`src/rtl/subtractor_4bit_serial_if.sv`:
```
// Start/Busy/Done handshake and operand/result bundle
// for the bit-serial 4-bit subtractor.
interface subtractor_4bit_serial_if;
   logic       Start;
   logic [3:0] A;
   logic [3:0] B;
   logic       Bin;
   logic [3:0] Diff;
   logic       Bout;
   logic       V;
   logic       Busy;
   logic       Done;

   modport master (
      output Start, A, B, Bin,
      input  Diff, Bout, V, Busy, Done
   );

   modport slave (
      input  Start, A, B, Bin,
      output Diff, Bout, V, Busy, Done
   );
endinterface

```
`src/rtl/subtractor_4bit_serial.sv`:
```
// Bit-serial A - B - Bin, LSB first, one bit per clock
// through a single registered borrow; results land on Done.
module subtractor_4bit_serial (
   input logic                   clk,
   input logic                   rst,
   subtractor_4bit_serial_if.slave bus
);

   typedef enum logic {IDLE, RUN} state_t;

   state_t     r_state;
   state_t     w_next;
   logic       w_cap;
   logic       w_last;

   logic [3:0] r_a;
   logic [3:0] r_b;
   logic       r_br;
   logic [1:0] r_idx;
   logic [3:0] r_sh;
   logic [3:0] r_diff;
   logic       r_bout;
   logic       r_v;
   logic       r_done;

   logic       w_ai;
   logic       w_bi;
   logic       w_d;
   logic       w_brn;

   assign w_ai  = r_a[r_idx];
   assign w_bi  = r_b[r_idx];
   assign w_d   = w_ai ^ w_bi ^ r_br;
   assign w_brn = (~w_ai & w_bi) | (~(w_ai ^ w_bi) & r_br);

   always_comb begin
      w_next = r_state;
      w_cap  = 1'b0;
      w_last = 1'b0;
      unique case (r_state)
         IDLE: begin
            if (bus.Start) begin
               w_next = RUN;
               w_cap  = 1'b1;
            end
         end
         RUN: begin
            if (r_idx == 2'd3) begin
               w_next = IDLE;
               w_last = 1'b1;
            end
         end
         default: w_next = IDLE;
      endcase
   end

   always_ff @(posedge clk) begin
      if (rst) begin
         r_state <= IDLE;
         r_a     <= 4'h0;
         r_b     <= 4'h0;
         r_br    <= 1'b0;
         r_idx   <= 2'd0;
         r_sh    <= 4'h0;
         r_diff  <= 4'h0;
         r_bout  <= 1'b0;
         r_v     <= 1'b0;
         r_done  <= 1'b0;
      end else begin
         r_state <= w_next;
         r_done  <= w_last;
         if (w_cap) begin
            r_a   <= bus.A;
            r_b   <= bus.B;
            r_br  <= bus.Bin;
            r_idx <= 2'd0;
            r_sh  <= 4'h0;
         end else if (r_state == RUN) begin
            r_sh  <= {w_d, r_sh[3:1]};
            r_br  <= w_brn;
            r_idx <= r_idx + 2'd1;
            // last step: publish the assembled word, never the partial one
            if (w_last) begin
               r_diff <= {w_d, r_sh[3:1]};
               r_bout <= w_brn;
               r_v    <= (r_a[3] != r_b[3]) && (w_d != r_a[3]);
            end
         end
      end
   end

   assign bus.Diff = r_diff;
   assign bus.Bout = r_bout;
   assign bus.V    = r_v;
   assign bus.Busy = (r_state == RUN);
   assign bus.Done = r_done;

endmodule

```
`src/flat_wrapper.sv`:
```
// flat-port wrapper written by rule: the top's interface ports become plain ports
module subtractor_4bit_serial_flat 
  (clk, rst, bus_Start, bus_A, bus_B, bus_Bin, bus_Diff, bus_Bout, bus_V, bus_Busy, bus_Done);
  subtractor_4bit_serial_if bus_i ();
  input logic clk;
  input logic rst;
  input wire logic [$bits(bus_i.Start)-1:0] bus_Start;
  input wire logic [$bits(bus_i.A)-1:0] bus_A;
  input wire logic [$bits(bus_i.B)-1:0] bus_B;
  input wire logic [$bits(bus_i.Bin)-1:0] bus_Bin;
  output wire logic [$bits(bus_i.Diff)-1:0] bus_Diff;
  output wire logic [$bits(bus_i.Bout)-1:0] bus_Bout;
  output wire logic [$bits(bus_i.V)-1:0] bus_V;
  output wire logic [$bits(bus_i.Busy)-1:0] bus_Busy;
  output wire logic [$bits(bus_i.Done)-1:0] bus_Done;
  assign bus_i.Start = bus_Start;
  assign bus_i.A = bus_A;
  assign bus_i.B = bus_B;
  assign bus_i.Bin = bus_Bin;
  assign bus_Diff = bus_i.Diff;
  assign bus_Bout = bus_i.Bout;
  assign bus_V = bus_i.V;
  assign bus_Busy = bus_i.Busy;
  assign bus_Done = bus_i.Done;
  subtractor_4bit_serial u_core (.clk(clk), .rst(rst), .bus(bus_i));
endmodule
```
`config.mk`:
```
export PLATFORM = ihp-sg13g2
export DESIGN_NAME = subtractor_4bit_serial_flat
export DESIGN_NICKNAME = d
export VERILOG_FILES = /design/src/rtl/subtractor_4bit_serial_if.sv /design/src/rtl/subtractor_4bit_serial.sv /design/src/flat_wrapper.sv
export SDC_FILE = /design/constraint.sdc
export NUM_CORES = 1
export LEC_CHECK = 0
export BUFFER_PORTS_ARGS = -buffer_cell sg13g2_buf_4
export CORE_MARGIN = 20
export CORE_UTILIZATION = 41
export DETAILED_ROUTE_END_ITERATION = 12
export SETUP_SLACK_MARGIN = 0.2
export SLEW_MARGIN = 20
export SYNTH_ARGS = -nofsm -noshare
export SYNTH_HDL_FRONTEND = slang
export SYNTH_SLANG_ARGS = --single-unit
```
`constraint.sdc`:
```
create_clock -name clk -period 1.1 [get_ports clk]
set_clock_uncertainty 0.05 [all_clocks]
set_input_delay 0.055 -clock clk [delete_from_list [all_inputs] [get_ports clk]]
set_output_delay 0.055 -clock clk [all_outputs]
set_load 0.01 [all_outputs]
```
==> flow_metrics.env, run 1 <==
export IMPL_setup_violations=0
export IMPL_grt_pass1_wl_um=6000
export IMPL_p_int_uw=1390
export IMPL_p_leak_uw=0.142
export IMPL_num_rows=18
export IMPL_ys_seq_elements=22
export IMPL_multi_input_area_um2=884
export IMPL_startpoint="u_core.r_a[2]$_SDFFE_PP0P_"
export IMPL_path_max_fanout=4
export IMPL_drv_cap=0
export IMPL_drv_fanout=0
export IMPL_clkTransAtPathRegs_ns=0.05
export IMPL_cts_root_buf="buf_4"
export IMPL_synth_seq_area_share_pct=51.6
export IMPL_regArea_mm2=0.00109
export IMPL_cts_sinks=22
export IMPL_coreArea_mm2=0.00483
export IMPL_drc=0
export IMPL_tap_cells=0
export IMPL_synth_area_leader_cell="dfrbpq_1"
export IMPL_synthDistinctLibCells=26
export IMPL_hold_violations=0
export IMPL_syn_to_final_growth_pct=35.6
export IMPL_syn_inst=121
export IMPL_worst_hold_startpoint="bus_Start"
export IMPL_yosysTopAreaCellShare_pct=51.6
export IMPL_r2r_end="u_core.r_sh[3]$_SDFFE_PP0P_"
export IMPL_n_antenna_cell=0
export IMPL_drt_iter0_markers=29
export IMPL_p_comb_share_pct=10.0
export IMPL_max_stage_delay_ns=0.25
export IMPL_drive_gt1_share_pct=24.3
export IMPL_grt_max_degree=9
export IMPL_grt_pass1_vias=958
export IMPL_pwr_share_clk_pct=21.6
export IMPL_numCtsBuffers=5
export IMPL_p_per_area_mw_per_mm2=588
export IMPL_final_cell_area_mm2=0.00283
export IMPL_critPathLaunchType="flip-flop"
export IMPL_firstDrtPassIters=4
export IMPL_required_ns=1.11
export IMPL_synth_area_leaders="dfrbpq_1, nand2_1, a21oi_1"
export IMPL_grt_overflow=0
export IMPL_timing_critical_path_slowest_stage_cell="mux4_1"
export IMPL_avgViaCountPerCell=5.08
export IMPL_hpwl_um=2710
export IMPL_max_freq_mhz=1020
export IMPL_postPlaceCellArea_mm2=0.00250
export IMPL_fp_dieW_um=111
export IMPL_hold_class="in2reg"
export IMPL_antenna_found_initial=0
export IMPL_outcome="complete, no violations"
export IMPL_cts_path_max_buffers=2
export IMPL_vdd_drop_max_v=0.00373
export IMPL_r2r_slack_ns=0.12
export IMPL_cts_tree="done"
export IMPL_ant_nets=0
export IMPL_critPathCaptureType="flip-flop"
export IMPL_critPathArrivalTime_ns=0.99
export IMPL_hold_end="u_core.bus.Busy$_SDFF_PP0_"
export IMPL_grt_setup_unrepaired="yes"
export IMPL_gp_routability_congestion=0.502
export IMPL_min_period_ns=0.979
export IMPL_portBuffers=19
export IMPL_seqPwrFrac_pct=68.4
export IMPL_final_nets=201
export IMPL_dieArea_mm2=0.0124
export IMPL_wl_um=3710
export IMPL_die_h_um=111
export IMPL_path_cells="xor2_1 -> mux4_1 -> xnor2_1 -> o21ai_1"
export IMPL_synthFlopType="dfrbpq_1"
export IMPL_period_share_pct=89.0
export IMPL_switching_share_pct=16.7
export IMPL_track_usage_pct=4.47
export IMPL_critical_path_class="reg2reg"
export IMPL_final_setup_tns_ns=0
export IMPL_vias=961
export IMPL_relSlewSlack_pct=92.9
export IMPL_p_sw_uw=279
export IMPL_syn_area_mm2=0.00209
export IMPL_io_pins=20
export IMPL_rr_worst_depth=4
export IMPL_start_util_pct=43.2
export IMPL_synth_most_common_cell="nand2_1"
export IMPL_synth_warning_count=1
export IMPL_reg2reg_from="u_core.r_a[2]$_SDFFE_PP0P_"
export IMPL_fillers=260
export IMPL_hold_path_cell_count=3
export IMPL_synth_commonest_cells="nand2_1, dfrbpq_1, a21oi_1"
export IMPL_drv_slew=0
export IMPL_wl_per_cell_um=19.6
export IMPL_clkLatencyLatePin_ns=0.19
export IMPL_htreeDepth=2
export IMPL_postSynthAreaPerCell_um2=17.3
export IMPL_worstMarginPinSlew_ns=0.179
## cell families (layout without fill, tap and decap cells)
kind of cell    after synthesis  count (layout)  synth area share, %
simple gates                 50              50                 21.1
compound gates               24              24                 10.4
flops                        22              22                 51.6
buf+inv                      14              61                 6.08
xor+xnor                      6               6                 4.17
mux                           4               4                 6.34
other cells                   1              22                0.347
## worst max-delay path, delay by kind of cell (launching register included)
| family | cells | cell delay (ns) |
|---|---|---|
| DFF | 1 | 0.20 |
| xor gates and xnor gates | 2 | 0.25 |
| muxes | 1 | 0.25 |
| AOI/OAI and AO/OA | 1 | 0.10 |
## power by group through the flow
stage	registers, µW	logic (µW)	clock network [µW]
finish	1140	167	359
global route	1140	183	402
CTS	1140	161	373
detailed placement	1150	132	0
global placement	1150	128	0
floorplan	1140	101	0
## stage by stage
step / cells / worst slack (ns) / hold slack [ns] / total power (µW) / utilization, %
final: 189 / 0.121 / 0.0109 / 1670 / 58.6
after global routing: 189 / 0.0639 / 0.00695 / 1730 / 58.6
after CTS: 187 / 0.124 / 0.00740 / 1670 / 58.0
after detailed placement: 162 / 0.113 / 0.159 / 1290 / 51.7
after global placement: 162 / 0.132 / 0.161 / 1280 / 51.7
after floorplan: 142 / 0.201 / 0.111 / 1250 / -
## cell usage in the layout, fill, tap and decap left out, types with 3 or more instances in the layout
master,instances
a21oi_1,19
buf_1,12
buf_2,7
buf_4,24
dfrbpq_1,13
dfrbpq_2,9
dlygate4sd3_1,9
inv_1,8
mux4_1,3
nand2_1,24
nor2_1,5
nor3_1,6
o21ai_1,5
tiehi,22
xor2_1,5
## worst max-delay path by stage
| stage | endpoint | slack [ns] | cells past startpoint |
|---|---|---|---|
| after floorplan | u_core.bus.V$_SDFFE_PP0P_ | 0.20 | 6 |
| after global routing | u_core.r_sh[3]$_SDFFE_PP0P_ | 0.06 | 4 |
| after detailed placement | u_core.r_br$_SDFFE_PP0P_ | 0.11 | 4 |
| final | u_core.r_sh[3]$_SDFFE_PP0P_ | 0.12 | 4 |
| after CTS | u_core.r_sh[3]$_SDFFE_PP0P_ | 0.12 | 4 |
| after global placement | u_core.r_br$_SDFFE_PP0P_ | 0.13 | 4 |
## sequential cells by signal (all words and copies together), names as in the netlist
register / count
u_core.bus.V: 1
u_core.r_br: 1
u_core.r_sh: 3
u_core.bus.Done: 1
u_core.bus.Busy: 1
u_core.r_a: 4
u_core.r_idx: 2
u_core.bus.Diff: 4
u_core.bus.Bout: 1
u_core.r_b: 4
## layer usage
layer / track usage [%] / up-vias / wire length (µm)
Metal4: 0 / 0 / 14
Metal1: - / 544 / -
Metal5: 0 / - / 0
Metal2: 11.8 / 412 / 2140
Metal3: 6.75 / 5 / 1560
## layout make-up
class / count / share of cell area, %
multi-input combinational: 84 / 31.2
clock inverter: 2 / 0.384
sequential: 22 / 38.6
inverter: 7 / 1.41
tie: 22 / 5.63
clock buffer: 5 / 2.56
timing repair buffer: 47 / 20.2
## what timing repair did
| item | 4_1_cts | 5_1_grt |
|---|---|---|
| setup buffers | 9 | 2 |
| hold buffers | 9 | 0 |
| endpoints found under the setup margin | 18 | 19 |
| pin swaps | 3 | 2 |
| hold endpoints to repair | 11 | 0 |
| gates cloned | 0 | 0 |
| resized for setup | 5 | 7 |
Note: power is estimated with default switching activity, not from simulation.
==> inputs of run 2 (changes only) <==
CORE_MARGIN = 17   (was 20)
SLEW_MARGIN = 0   (was 20)
==> run 2 against run 1 <==
Clock power decreased by 2%. Critical path depth unchanged. Cell count increased by 1.6%. Highest routed layer is now Metal3.
==> flow_metrics.env, run 2 (synthesized netlist as in run 1, its figures left out) <==
export IMPL_grt_pass1_wl_um=5720
export IMPL_drt_iter0_markers=64
export IMPL_path_max_fanout=4
export IMPL_place_inst=162
export IMPL_outcome="complete, no violations"
export IMPL_syn_to_final_growth_pct=37.4
export IMPL_period_share_pct=88.0
export IMPL_grt_overflow=0
export IMPL_critPathLaunchType="flip-flop"
export IMPL_htreeDepth=2
export IMPL_fillers=256
export IMPL_io_pins=20
export IMPL_regArea_mm2=0.00110
export IMPL_dieArea_mm2=0.0111
export IMPL_critPathCaptureType="flip-flop"
export IMPL_numCtsBuffers=5
export IMPL_drv_fanout=0
export IMPL_p_comb_share_pct=10.4
export IMPL_layout_common_cells="buf_4, nand2_1, tiehi"
export IMPL_drv_cap=0
export IMPL_max_freq_mhz=1030
export IMPL_tap_cells=0
export IMPL_drc=0
export IMPL_wl_um=3420
export IMPL_grt_pass1_vias=1029
export IMPL_hold_class="in2reg"
export IMPL_critPathCapture="u_core.bus.V$_SDFFE_PP0P_"
export IMPL_gp_routability_congestion=0.472
export IMPL_reg2reg_from="u_core.r_a[0]$_SDFFE_PP0P_"
export IMPL_startpoint="u_core.r_a[0]$_SDFFE_PP0P_"
export IMPL_critical_path_class="reg2reg"
export IMPL_p_per_area_mw_per_mm2=580
export IMPL_fp_dieW_um=105
export IMPL_final_nets=203
export IMPL_r2r_slack_ns=0.13
export IMPL_setup_violations=0
export IMPL_hpwl_um=2600
export IMPL_p_leak_uw=0.141
export IMPL_vias=924
export IMPL_multi_input_area_um2=889
export IMPL_worstMarginPinSlew_ns=0.183
export IMPL_switching_share_pct=15.7
export IMPL_wl_per_cell_um=17.8
export IMPL_final_setup_tns_ns=0
export IMPL_r2r_end="u_core.bus.V$_SDFFE_PP0P_"
export IMPL_cts_root_buf="buf_4"
export IMPL_n_antenna_cell=0
export IMPL_grt_setup_unrepaired="yes"
export IMPL_drv_slew=0
export IMPL_grt_max_degree=9
export IMPL_start_util_pct=43.2
export IMPL_pwr_share_clk_pct=21.1
export IMPL_num_rows=18
export IMPL_antenna_found_initial=0
export IMPL_critPathArrivalTime_ns=0.97
export IMPL_relSlewSlack_pct=92.7
export IMPL_vdd_drop_max_v=0.00370
export IMPL_die_h_um=105
export IMPL_cts_tree="done"
export IMPL_seqPwrFrac_pct=68.5
export IMPL_drive_gt1_share_pct=24.5
export IMPL_required_ns=1.10
export IMPL_coreArea_mm2=0.00483
export IMPL_avgViaCountPerCell=4.81
export IMPL_clkTransAtPathRegs_ns=0.04
export IMPL_portBuffers=19
export IMPL_firstDrtPassIters=4
export IMPL_rr_worst_depth=4
export IMPL_ant_nets=0
export IMPL_min_period_ns=0.968
export IMPL_cts_path_max_buffers=2
export IMPL_track_usage_pct=4.81
export IMPL_cts_sinks=22
export IMPL_clkLatencyLatePin_ns=0.19
export IMPL_p_int_uw=1400
export IMPL_hold_violations=0
export IMPL_finalNonFillerCells=192
export IMPL_p_sw_uw=262
export IMPL_layout_commonest_cell="buf_4"
run 2: cell count changes in the layout (fill, tap and decap cells not counted), moves of 2 or more:
cell / previous run / this run
dfrbpq_2: 9 / 11
buf_1: 12 / 18
dfrbpq_1: 13 / 11
a21oi_2: 0 / 2
a21oi_1: 19 / 17
buf_2: 7 / 3
run 2: per-layer routing:
| layer | routed length (µm) | GRT usage, % |
|---|---|---|
| Metal3 | 1490 | 7.85 |
| Metal2 | 1930 | 11.9 |
| Metal5 | 0 | 0 |
| Metal4 | 0 | 0 |
run 2: per-stage QoR:
stage	instance area, µm²	util [%]	total power, µW	worst slack [ns]	hold WS, ns
final	2870	59.4	1670	0.132	0.0160
after global routing	2870	59.4	1730	0.0768	0.0136
after global placement	2500	51.7	1280	0.145	0.177
after floorplan	2270	-	1250	0.201	0.111
after CTS	2820	58.3	1670	0.124	0.00516
after detailed placement	2500	51.7	1280	0.0956	0.182
run 2: power by group through the flow:
stage	combinational, µW	clock (µW)	sequential (µW)
global route	192	399	1140
CTS	163	368	1140
global placement	127	0	1150
finish	174	352	1140
floorplan	101	0	1140
detailed placement	129	0	1150
run 2: how the worst min path moves through the flow:
| stage | start | end | cells past startpoint |
|---|---|---|---|
| 2_1_floorplan | bus_A[1] | u_core.r_a[1]$_SDFFE_PP0P_ | 2 |
| 3_5_place_dp | bus_B[3] | u_core.r_b[3]$_SDFFE_PP0P_ | 3 |
| 4_1_cts | bus_Start | u_core.bus.Busy$_SDFF_PP0_ | 3 |
| 5_1_grt | bus_Start | u_core.bus.Busy$_SDFF_PP0_ | 3 |
| 3_3_place_gp | bus_A[2] | u_core.r_a[2]$_SDFFE_PP0P_ | 3 |
| 6_report | bus_Start | u_core.bus.Busy$_SDFF_PP0_ | 3 |
run 2: area by class of cell:
cell class | count | share of cell area (%)
clock inverter | 2 | 0.379
timing repair buffer | 49 | 20.7
multi-input combinational | 84 | 31.0
tie | 22 | 5.56
inverter | 7 | 1.39
sequential | 22 | 38.2
clock buffer | 6 | 2.78
run 2: critical path, cell delays in order (launching register included):
cell	delay, ns
dfrbpq_2	0.19
xor2_1	0.10
mux4_1	0.24
and4_1	0.12
nor4_2	0.13
run 2: repair_timing:
item / 4_1_cts / 5_1_grt
endpoints found under the setup margin: 16 / 16
hold buffers: 8 / 0
gates resized for setup: 9 / 4
setup buffers: 10 / 4
hold endpoints to repair: 8 / 0
pin swaps: 3 / 3
==> inputs of run 3 (changes only) <==
PLACE_DENSITY_LB_ADDON = 0.05   (was unset)
SETUP_SLACK_MARGIN = 0.05   (was 0.2)
==> run 3 against run 2 <==
Critical path depth did not move. Routed wire length rose by 1.0%. Sequential share of layout area up 1.4 points. Sequential cell count stayed put. Non-clock buffer count down 10. Die area unchanged. Cell count shrank 5.7%. Global-route usage grew 0.15 points. Combinational power decreased by 11%. Clock-buffer cell count fell by 1. Cell area decreased by 4.0%. Power down 1.3%. Critical path type unchanged.
==> flow_metrics.env, run 3 (synthesized netlist as in run 1, its figures left out) <==
export IMPL_drt_iter0_markers=29
export IMPL_cts_path_max_buffers=2
export IMPL_period_share_pct=88.8
export IMPL_p_int_uw=1380
export IMPL_reg2reg_from="u_core.r_a[0]$_SDFFE_PP0P_"
export IMPL_grt_overflow=0
export IMPL_seqPwrFrac_pct=69.4
export IMPL_track_usage_pct=4.96
export IMPL_critical_path_class="reg2reg"
export IMPL_num_rows=18
export IMPL_cts_sinks=22
export IMPL_path_max_fanout=4
export IMPL_io_pins=20
export IMPL_p_per_area_mw_per_mm2=597
export IMPL_numCtsBuffers=5
export IMPL_final_setup_tns_ns=0
export IMPL_wl_um=3460
export IMPL_rr_worst_depth=4
export IMPL_dieArea_mm2=0.0111
export IMPL_n_antenna_cell=0
export IMPL_firstDrtPassIters=3
export IMPL_start_util_pct=43.2
export IMPL_p_sw_uw=264
export IMPL_cts_root_buf="buf_4"
export IMPL_place_inst=162
export IMPL_hold_class="in2reg"
export IMPL_worst_hold_startpoint="bus_Start"
export IMPL_max_freq_mhz=1020
export IMPL_relSlewSlack_pct=91.1
export IMPL_drv_cap=0
export IMPL_clkLatencyLatePin_ns=0.19
export IMPL_cts_tree="done"
export IMPL_drc=0
export IMPL_final_nets=193
export IMPL_worstMarginPinSlew_ns=0.224
export IMPL_drv_slew=0
export IMPL_regArea_mm2=0.00109
export IMPL_hold_violations=0
export IMPL_finalNonFillerCells=181
export IMPL_r2r_slack_ns=0.12
export IMPL_avgViaCountPerCell=4.98
export IMPL_wl_per_cell_um=19.1
export IMPL_ant_nets=0
export IMPL_hold_path_cell_count=3
export IMPL_setup_violations=0
export IMPL_switching_share_pct=16.1
export IMPL_fillers=288
export IMPL_portBuffers=19
export IMPL_p_comb_share_pct=9.4
export IMPL_fp_dieW_um=105
export IMPL_hpwl_um=2680
export IMPL_die_h_um=105
export IMPL_vias=901
export IMPL_drive_gt1_share_pct=20.4
export IMPL_min_period_ns=0.977
export IMPL_outcome="complete, no violations"
export IMPL_coreArea_mm2=0.00483
export IMPL_vdd_drop_max_v=0.00455
export IMPL_layout_common_cells="nand2_1, buf_4, tiehi"
export IMPL_r2r_end="u_core.bus.V$_SDFFE_PP0P_"
export IMPL_tap_cells=0
export IMPL_pwr_share_clk_pct=21.2
export IMPL_multi_input_area_um2=878
export IMPL_critPathArrivalTime_ns=0.99
export IMPL_critPathLaunchType="flip-flop"
export IMPL_gp_routability_congestion=0.490
export IMPL_syn_to_final_growth_pct=31.9
export IMPL_grt_pass1_vias=975
export IMPL_grt_max_degree=9
export IMPL_drv_fanout=0
export IMPL_hold_end="u_core.bus.Busy$_SDFF_PP0_"
export IMPL_critPathCaptureType="flip-flop"
export IMPL_worst_hold_slack_ns=0.0262
export IMPL_htreeDepth=2
export IMPL_grt_pass1_wl_um=5890
export IMPL_required_ns=1.11
export IMPL_clkTransAtPathRegs_ns=0.04
export IMPL_antenna_found_initial=0
export IMPL_grt_setup_unrepaired="no"
export IMPL_p_leak_uw=0.141
## run 3: cell types whose count changed in the layout (fill, tap and decap cells not counted), sizes merged
cell         change
buf             -12
dlygate4sd3      +1
## run 3: stage by stage
stage / total power, µW / utilization [%] / cell area, µm² / setup slack [ns]
6_report: 1640 / 57.0 / 2760 / 0.123
3_3_place_gp: 1280 / 51.5 / 2490 / 0.0884
2_1_floorplan: 1240 / - / 2240 / 0.169
4_1_cts: 1650 / 56.3 / 2720 / 0.0571
5_1_grt: 1710 / 57.0 / 2760 / 0.0502
3_5_place_dp: 1280 / 51.5 / 2490 / 0.0757
## run 3: cell type report
class	instances	share of cell area (%)
Sequential cell	22	39.6
Multi-Input combinational cell	84	31.9
Clock inverter	2	0.395
Timing Repair Buffer	39	18.2
Tie cell	22	5.79
Inverter	7	1.45
Clock buffer	5	2.63
## run 3: repair_timing
item,in CTS,in global routing
hold buffers,9,0
hold endpoints to repair,9,0
setup buffers,0,3
setup endpoints to repair,0,5
resized for setup,0,8
## run 3: worst max path at each step
stage          slack (ns)                    startpoint                           end  cells past startpoint
6_report             0.12    u_core.r_a[0]$_SDFFE_PP0P_     u_core.bus.V$_SDFFE_PP0P_                      4
2_1_floorplan        0.17  u_core.r_idx[1]$_SDFFE_PP0P_     u_core.bus.V$_SDFFE_PP0P_                      4
4_1_cts              0.06  u_core.r_idx[0]$_SDFFE_PP0P_      u_core.r_br$_SDFFE_PP0P_                      4
5_1_grt              0.05    u_core.r_a[2]$_SDFFE_PP0P_     u_core.bus.V$_SDFFE_PP0P_                      4
3_5_place_dp         0.08  u_core.r_idx[0]$_SDFFE_PP0P_  u_core.bus.Bout$_SDFFE_PP0P_                      4
3_3_place_gp         0.09  u_core.r_idx[0]$_SDFFE_PP0P_      u_core.r_br$_SDFFE_PP0P_                      4
## run 3: layer usage
layer	vias up	GRT usage [%]	wire (µm)
Metal1	528	-	-
Metal2	371	12.9	1990
Metal3	2	7.62	1460
Metal4	0	0	7
Metal5	-	0	0
## run 3: worst max-delay path: stages, from the launching register on
cell and delay, ns:
dfrbpq_2 0.20, xor2_1 0.11, mux4_1 0.24, and4_1 0.12, nor4_2 0.13
## run 3: power by group through the flow
stage,clock network (µW),logic [µW],registers [µW]
CTS,362,152,1140
global route,396,174,1140
detailed placement,0,132,1150
finish,348,155,1140
global placement,0,130,1150
floorplan,0,97.9,1140
